### src/rtl/alu_pkg.sv
// Shared encodings for the alu_issue stage: ALU codes, RV32I opcode/funct fields,
// FSM states and the instruction-to-ALU-code decoder.
package alu_pkg;

   typedef enum logic [2:0] {
      ALU_NOP = 3'd0,
      ALU_ADD = 3'd1,
      ALU_SUB = 3'd2,
      ALU_AND = 3'd3,
      ALU_OR  = 3'd4,
      ALU_SLL = 3'd5,
      ALU_SRL = 3'd6
   } alu_code_e;

   localparam logic [6:0] OPC_OP     = 7'b0110011;
   localparam logic [6:0] OPC_OP_IMM = 7'b0010011;

   localparam logic [2:0] F3_ADD = 3'b000;
   localparam logic [2:0] F3_SLL = 3'b001;
   localparam logic [2:0] F3_SRL = 3'b101;
   localparam logic [2:0] F3_OR  = 3'b110;
   localparam logic [2:0] F3_AND = 3'b111;

   localparam logic [6:0] F7_ZERO = 7'b0000000;
   localparam logic [6:0] F7_SUB  = 7'b0100000;

   typedef enum logic [1:0] {
      IDLE  = 2'd0,
      ISSUE = 2'd1,
      DRAIN = 2'd2
   } state_e;

   // ALU_NOP doubles as "not a supported instruction".
   function automatic alu_code_e decode_code(input logic [31:0] instr);
      logic [6:0] opc;
      logic [2:0] f3;
      logic [6:0] f7;
      alu_code_e  c;
      opc = instr[6:0];
      f3  = instr[14:12];
      f7  = instr[31:25];
      c   = ALU_NOP;
      if (opc == OPC_OP) begin
         case (f3)
            F3_ADD: begin
               if (f7 == F7_ZERO)     c = ALU_ADD;
               else if (f7 == F7_SUB) c = ALU_SUB;
            end
            F3_AND: c = ALU_AND;
            F3_OR:  c = ALU_OR;
            F3_SLL: if (f7 == F7_ZERO) c = ALU_SLL;
            F3_SRL: if (f7 == F7_ZERO) c = ALU_SRL;
            default: c = ALU_NOP;
         endcase
      end else if (opc == OPC_OP_IMM) begin
         case (f3)
            F3_ADD: c = ALU_ADD;
            F3_AND: c = ALU_AND;
            F3_OR:  c = ALU_OR;
            F3_SLL: if (f7 == F7_ZERO) c = ALU_SLL;
            F3_SRL: if (f7 == F7_ZERO) c = ALU_SRL;
            default: c = ALU_NOP;
         endcase
      end
      return c;
   endfunction

   function automatic logic is_shift(input alu_code_e c);
      return (c == ALU_SLL) || (c == ALU_SRL);
   endfunction

endpackage

### src/rtl/rv_regfile.sv
// Register file: two async read ports, one debug read port, one sync write port,
// x0 hardwired to zero, asynchronous active-low clear of all entries.
module rv_regfile
   import alu_pkg::*;
#(
   parameter int XLEN  = 32,
   parameter int NREGS = 32
) (
   input  logic            clk,
   input  logic            rst_n,
   input  logic [4:0]      ra1_i,
   input  logic [4:0]      ra2_i,
   input  logic [4:0]      dbg_ra_i,
   output logic [XLEN-1:0] rd1_o,
   output logic [XLEN-1:0] rd2_o,
   output logic [XLEN-1:0] dbg_rd_o,
   input  logic            we_i,
   input  logic [4:0]      wa_i,
   input  logic [XLEN-1:0] wd_i
);

   logic [XLEN-1:0] mem_q [NREGS];

   always_ff @(posedge clk or negedge rst_n) begin
      if (!rst_n) begin
         for (int i = 0; i < NREGS; i++) mem_q[i] <= '0;
      end else if (we_i && (wa_i != 5'd0)) begin
         mem_q[wa_i] <= wd_i;
      end
   end

   assign rd1_o    = (ra1_i    == 5'd0) ? '0 : mem_q[ra1_i];
   assign rd2_o    = (ra2_i    == 5'd0) ? '0 : mem_q[ra2_i];
   assign dbg_rd_o = (dbg_ra_i == 5'd0) ? '0 : mem_q[dbg_ra_i];

endmodule

### src/rtl/alu_issue.sv
// Issue/writeback stage in front of the 3-bit-coded ALU (IDLE -> ISSUE -> DRAIN).
// Optional ISSUE watchdog and sticky timeout output enabled by `define ALU_TIMEOUT_EN.
module alu_issue
   import alu_pkg::*;
#(
   parameter int XLEN           = 32,
   parameter int NREGS          = 32,
   parameter int TIMEOUT_CYCLES = 16
) (
   input  logic            clk,
   input  logic            rst_n,
   input  logic            instr_valid,
   input  logic [31:0]     instr,
   output logic            instr_ready,
   output logic [2:0]      alu_code,
   output logic [XLEN-1:0] alu_op1,
   output logic [XLEN-1:0] alu_op2,
   input  logic [XLEN-1:0] alu_result,
   input  logic            alu_ready,
   output logic            wb_valid,
   output logic [4:0]      wb_rd,
   output logic [XLEN-1:0] wb_data,
   output logic            illegal,
   input  logic [4:0]      dbg_raddr,
   output logic [XLEN-1:0] dbg_rdata
`ifdef ALU_TIMEOUT_EN
   ,output logic           timeout
`endif
);

   if (TIMEOUT_CYCLES < 1) begin : g_bad_timeout
      $error("TIMEOUT_CYCLES must be at least 1");
   end

   state_e          state_q, state_d;
   alu_code_e       code_q, code_d;
   logic [XLEN-1:0] op1_q, op1_d, op2_q, op2_d;
   logic [4:0]      rd_q, rd_d;
   logic            wb_valid_q, wb_valid_d;
   logic [4:0]      wb_rd_q, wb_rd_d;
   logic [XLEN-1:0] wb_data_q, wb_data_d;
   logic            illegal_q, illegal_d;
   logic            rf_we;
   logic [XLEN-1:0] rs1_data, rs2_data, dec_op2;
   alu_code_e       dec_code;

`ifdef ALU_TIMEOUT_EN
   localparam int            CW       = $clog2(TIMEOUT_CYCLES + 1);
   localparam logic [CW-1:0] CNT_LAST = CW'(TIMEOUT_CYCLES - 1);
   logic [CW-1:0] cnt_q, cnt_d;
   logic          timeout_q, timeout_d;
`endif

   rv_regfile #(.XLEN(XLEN), .NREGS(NREGS)) u_regfile (
      .clk      (clk),
      .rst_n    (rst_n),
      .ra1_i    (instr[19:15]),
      .ra2_i    (instr[24:20]),
      .dbg_ra_i (dbg_raddr),
      .rd1_o    (rs1_data),
      .rd2_o    (rs2_data),
      .dbg_rd_o (dbg_rdata),
      .we_i     (rf_we),
      .wa_i     (rd_q),
      .wd_i     (alu_result)
   );

   // The ALU shifts by its full op2, so shift amounts are trimmed to 5 bits here.
   always_comb begin
      dec_code = decode_code(instr);
      if (instr[6:0] == OPC_OP) begin
         dec_op2 = is_shift(dec_code) ? {{(XLEN-5){1'b0}}, rs2_data[4:0]} : rs2_data;
      end else begin
         dec_op2 = is_shift(dec_code) ? {{(XLEN-5){1'b0}}, instr[24:20]}
                                      : {{(XLEN-12){instr[31]}}, instr[31:20]};
      end
   end

   always_comb begin
      state_d    = state_q;
      code_d     = code_q;
      op1_d      = op1_q;
      op2_d      = op2_q;
      rd_d       = rd_q;
      wb_valid_d = 1'b0;
      wb_rd_d    = wb_rd_q;
      wb_data_d  = wb_data_q;
      illegal_d  = 1'b0;
      rf_we      = 1'b0;
`ifdef ALU_TIMEOUT_EN
      cnt_d      = cnt_q;
      timeout_d  = timeout_q;
`endif
      case (state_q)
         IDLE: begin
            if (instr_valid) begin
               if (dec_code != ALU_NOP) begin
                  code_d  = dec_code;
                  op1_d   = rs1_data;
                  op2_d   = dec_op2;
                  rd_d    = instr[11:7];
                  state_d = ISSUE;
`ifdef ALU_TIMEOUT_EN
                  cnt_d   = '0;
`endif
               end else begin
                  illegal_d = 1'b1;
               end
            end
         end
         ISSUE: begin
            if (alu_ready) begin
               rf_we      = 1'b1;
               wb_valid_d = 1'b1;
               wb_rd_d    = rd_q;
               wb_data_d  = alu_result;
               code_d     = ALU_NOP;
               state_d    = DRAIN;
            end
`ifdef ALU_TIMEOUT_EN
            else if (cnt_q == CNT_LAST) begin
               timeout_d = 1'b1;
               code_d    = ALU_NOP;
               state_d   = DRAIN;
            end else begin
               cnt_d = cnt_q + 1'b1;
            end
`endif
         end
         DRAIN: begin
            if (!alu_ready) state_d = IDLE;
         end
         default: begin
            code_d  = ALU_NOP;
            state_d = IDLE;
         end
      endcase
   end

   always_ff @(posedge clk or negedge rst_n) begin
      if (!rst_n) begin
         state_q    <= IDLE;
         code_q     <= ALU_NOP;
         op1_q      <= '0;
         op2_q      <= '0;
         rd_q       <= '0;
         wb_valid_q <= 1'b0;
         wb_rd_q    <= '0;
         wb_data_q  <= '0;
         illegal_q  <= 1'b0;
`ifdef ALU_TIMEOUT_EN
         cnt_q      <= '0;
         timeout_q  <= 1'b0;
`endif
      end else begin
         state_q    <= state_d;
         code_q     <= code_d;
         op1_q      <= op1_d;
         op2_q      <= op2_d;
         rd_q       <= rd_d;
         wb_valid_q <= wb_valid_d;
         wb_rd_q    <= wb_rd_d;
         wb_data_q  <= wb_data_d;
         illegal_q  <= illegal_d;
`ifdef ALU_TIMEOUT_EN
         cnt_q      <= cnt_d;
         timeout_q  <= timeout_d;
`endif
      end
   end

   assign instr_ready = (state_q == IDLE);
   assign alu_code    = code_q;
   assign alu_op1     = op1_q;
   assign alu_op2     = op2_q;
   assign wb_valid    = wb_valid_q;
   assign wb_rd       = wb_rd_q;
   assign wb_data     = wb_data_q;
   assign illegal     = illegal_q;
`ifdef ALU_TIMEOUT_EN
   assign timeout     = timeout_q;
`endif

endmodule

### config.mk
export PLATFORM = ihp-sg13g2
export DESIGN_NAME = alu_issue
export DESIGN_NICKNAME = d
export VERILOG_FILES = /design/src/rtl/alu_pkg.sv /design/src/rtl/rv_regfile.sv /design/src/rtl/alu_issue.sv
export SDC_FILE = /design/constraint.sdc
export NUM_CORES = 2
export LEC_CHECK = 0
export ABC_AREA = 1
export BUFFER_PORTS_ARGS = -buffer_cell sg13g2_buf_2
export CORE_MARGIN = 20
export CORE_UTILIZATION = 35
export CTS_BUF_LIST = sg13g2_buf_4 sg13g2_buf_8
export CTS_CLUSTER_SIZE = 5
export DETAILED_ROUTE_END_ITERATION = 10
export SLEW_MARGIN = 20
export SYNTH_ARGS = -nofsm -noshare
export SYNTH_HDL_FRONTEND = slang
export SYNTH_HIERARCHICAL = 1
export SYNTH_SLANG_ARGS = --single-unit
export TNS_END_PERCENT = 100
### constraint.sdc
create_clock -name clk -period 1.5 [get_ports clk]
set_input_delay 0.15 -clock clk [delete_from_list [all_inputs] [get_ports clk]]
set_output_delay 0.15 -clock clk [all_outputs]
set_load 0.05 [all_outputs]
==> key figures <==
Synthesis
  • Register bit count reported by yosys: 1,105
  • Cells after synthesis: 10,862
  • Yosys warns: 4
  • Mean Syn Cell Area: 13.1 um^2
  • Netlist Area Pre-Place: 143,000 um^2
  • Syn nets: 10,935
  • Register area share after synthesis: 37.9%
  • Library cells used by synthesis: 28

Detailed routing
  • Drt pass-1 iters: 5
  • Average wire per standard cell: 38.6 um
  • Via/cell ratio: 6.79
  • Drt first-iter violations: 7,512
  • Vias: 85,064
  • Drt drc: 0
  • Drt total wl: 484,000 um
  • Post-DRT Antenna Nets: 0

STA
  • Fin crit period: 1.72 ns
  • Least-Margin Pin Slew: 0.479 ns
  • Hold slack: 0.201 ns
  • Max Slew Vio Count: 0
  • Setup Total Neg Slack: -4.84 ns
  • Slew HR: 80.9%
  • Final setup viols: 79
  • RSZ-0062 raised after global routing: yes
  • Worst setup margin: -0.220 ns
  • Final period utilization: 115%
  • Final Hold Vio Count: 0
  • Pins over their fanout limit: 2
  • Worst Skew: 0.0464 ns
  • Fmax: 581 MHz

Worst setup path
  • WS Path Type: register to output pin
  • CP max-delay cell: dfrbpq_1
  • Worst Path Required: 1.35 ns
  • Critical-path cell list: inv_1 -> a21oi_1 -> o21ai_1 -> a21oi_1 -> nor2_2 -> nand2_2 -> nand2_2 -> nand2_2 -> buf_8 -> buf_16
  • Crit path max fanout: 3
  • Crit-path most repeated cell: nand2_2
  • Crit. End Element: output pin
  • Worst setup SP type: register
  • Arr. time, crit path: 1.57 ns
  • CP peak stage delay: 0.19 ns

Cells and area
  • Fillcell total: 24,827
  • Commonest cells after routing, fill and taps aside: nand2_1 (2,735), o21ai_1 (1,753), buf_1 (1,137)
  • Commonest non-fill, non-tap cell in the layout: nand2_1
  • Area Overhead vs Synth: 20.7%
  • Final std cells w/o fill: 12,524
  • Number of nets in the layout: 12,590
  • Share of layout cells above drive strength 1: 22.2%

Placement
  • Routability cong.: 0.560
  • Post-placement cell count: 11,853
  • IO Port Bufs: 211
  • DP Wirelength: 377,000 um

Pwr
  • Pwr per Cell Area: 425 nW/um^2
  • Worst IR Drop VDD: 41,200 uV
  • Static leakage: 15,800 nW

Clock network
  • Htree depth: 5
  • CTS clk-pin slew, worst paths: 0.03 ns
  • CTS Buf Count: 271
  • Clock Latency Late Sink: 0.55 ns
  • TritonCTS clock tree: built
  • Longest Clk Path Bufs: 4
  • Root buffer cell: buf_8
  • Sink Count: 1,105

Global routing
  • Vias in the first global route: 77,486
  • First-pass GRT wire length: 664,000 um
  • Metal4 GRT Util: 1.67%
  • Largest net degree at the start of global routing: 17
  • Total GRT Usage: 12.9%
  • Grt Metal3 use: 21.7%
  • Grt Metal2 use: 28.6%
  • GRT Residual Overflow: 0
  • Busiest grt layer: Metal2
  • Initial antenna violation count: 11

Floorplan
  • Initial Utilization: 35.2%
  • # rows: 168
  • Tap Cells: 0
  • Die Y: 678 um
  • Core ar.: 405,000 um^2
  • DIE WIDTH: 678 um
  • Die Footprint: 460,000 um^2
  • I/O pin cnt: 212

Run status
  • Failing checks: fanout limit, setup timing
  • Outcome: finished, violations left

Flow run
  • Max-cap check violation count: 0

Worst hold path
  • Worst Hold Class: input pin to register
## final cells by class
cell class | instances | area [um^2] | area share [%]
flip-flops and latches | 1105 | 54600 | 31.7
clock inverters | 2 | 10.9 | 0.00632
inverters | 777 | 4750 | 2.76
diodes | 4 | 21.8 | 0.0126
clock buffers | 274 | 6460 | 3.75
repair buffers | 2810 | 41500 | 24.1
multi-input cells | 7552 | 64800 | 37.7
## routing by layer
metal / vias up / routed length [um]
Metal1: 39316 / -
Metal2: 40220 / 208000
Metal5: - / 3410
Metal3: 5324 / 221000
Metal4: 204 / 50500
## Yosys cell counts, drive strengths merged
cell / instances / area share, %
o21ai: 1753 / 11
nor2b: 199 / 1.3
mux2: 32 / 0.41
nor2: 444 / 2.3
nand2: 2912 / 15
dfrbpq: 1105 / 38
nand3b: 1 / 0.0089
nor3: 47 / 0.35
nand2b: 126 / 0.80
nand4: 3 / 0.023
a221oi: 3 / 0.031
inv: 777 / 3.0
a21oi: 907 / 5.8
nand3: 947 / 6.0
a22oi: 178 / 1.4
buf: 1428 / 14
## final timing paths
kind	cells after the start	to	startpoint	slack (ns)
max	10	dbg_rdata[27]	u_regfile/mem_q[859]	-0.22
min	3	wb_data[23]	alu_result[23]	0.20
max reg2reg	19	u_regfile/mem_q[143]	u_regfile/mem_q[143]	-0.06
min reg2reg	2	alu_op1[19]	alu_op1[19]	0.28
max in group asynchronous	5	u_regfile/mem_q[826]	rst_n	0.50
min in group asynchronous	3	u_regfile/mem_q[467]	rst_n	0.45
## through the flow
stage	setup slack [ns]	total power (W)	util [%]	cell area, um^2
4_1_cts	-0.344	0.0727	40.8	165000
5_1_grt	-0.546	0.0749	42.5	172000
3_5_place_dp	-0.572	0.0501	38.2	155000
2_1_floorplan	0.0672	0.0459	-	143000
3_3_place_gp	-0.547	0.0501	38.2	155000
6_report	-0.220	0.0732	42.5	172000
## sequential cells by signal (all words and copies together), names as in the netlist, 2 cells and up
register	cells
alu_code	3
alu_op1	32
alu_op2	32
rd_q	5
state_q	2
u_regfile/mem_q	992
wb_data	32
wb_rd	5
## kinds of logic after synthesis
| logic type | count (synthesis) | synth area share, % |
|---|---|---|
| AOI/OAI and AO/OA | 2841 | 18.4 |
| buffers and inverters | 2205 | 17.5 |
| DFF | 1105 | 37.9 |
| muxes | 32 | 0.407 |
| and+or+nand+nor | 4679 | 25.8 |
## worst max-delay path, delay by kind of cell (launching register included)
family / cells / cell delay (ns)
compound gates: 3 / 0.30
simple gates: 4 / 0.32
flops: 1 / 0.19
buf+inv: 3 / 0.23
## power by group
group	switching, W	internal [W]	total (W)
Sequential	0.000325	0.0405	0.0408
Combinational	0.00585	0.00380	0.00965
Clock	0.00937	0.0134	0.0228
Total	0.0155	0.0577	0.0732
## timing repair
action / in CTS / in global routing
setup buffers: 162 / 199
hold buffers: 55 / 11
setup endpoints to repair: 1025 / 757
pin swaps: 188 / 168
resized for setup: 606 / 603
endpoints found under the hold margin: 133 / 11
Power figures use the tool's default switching activity.
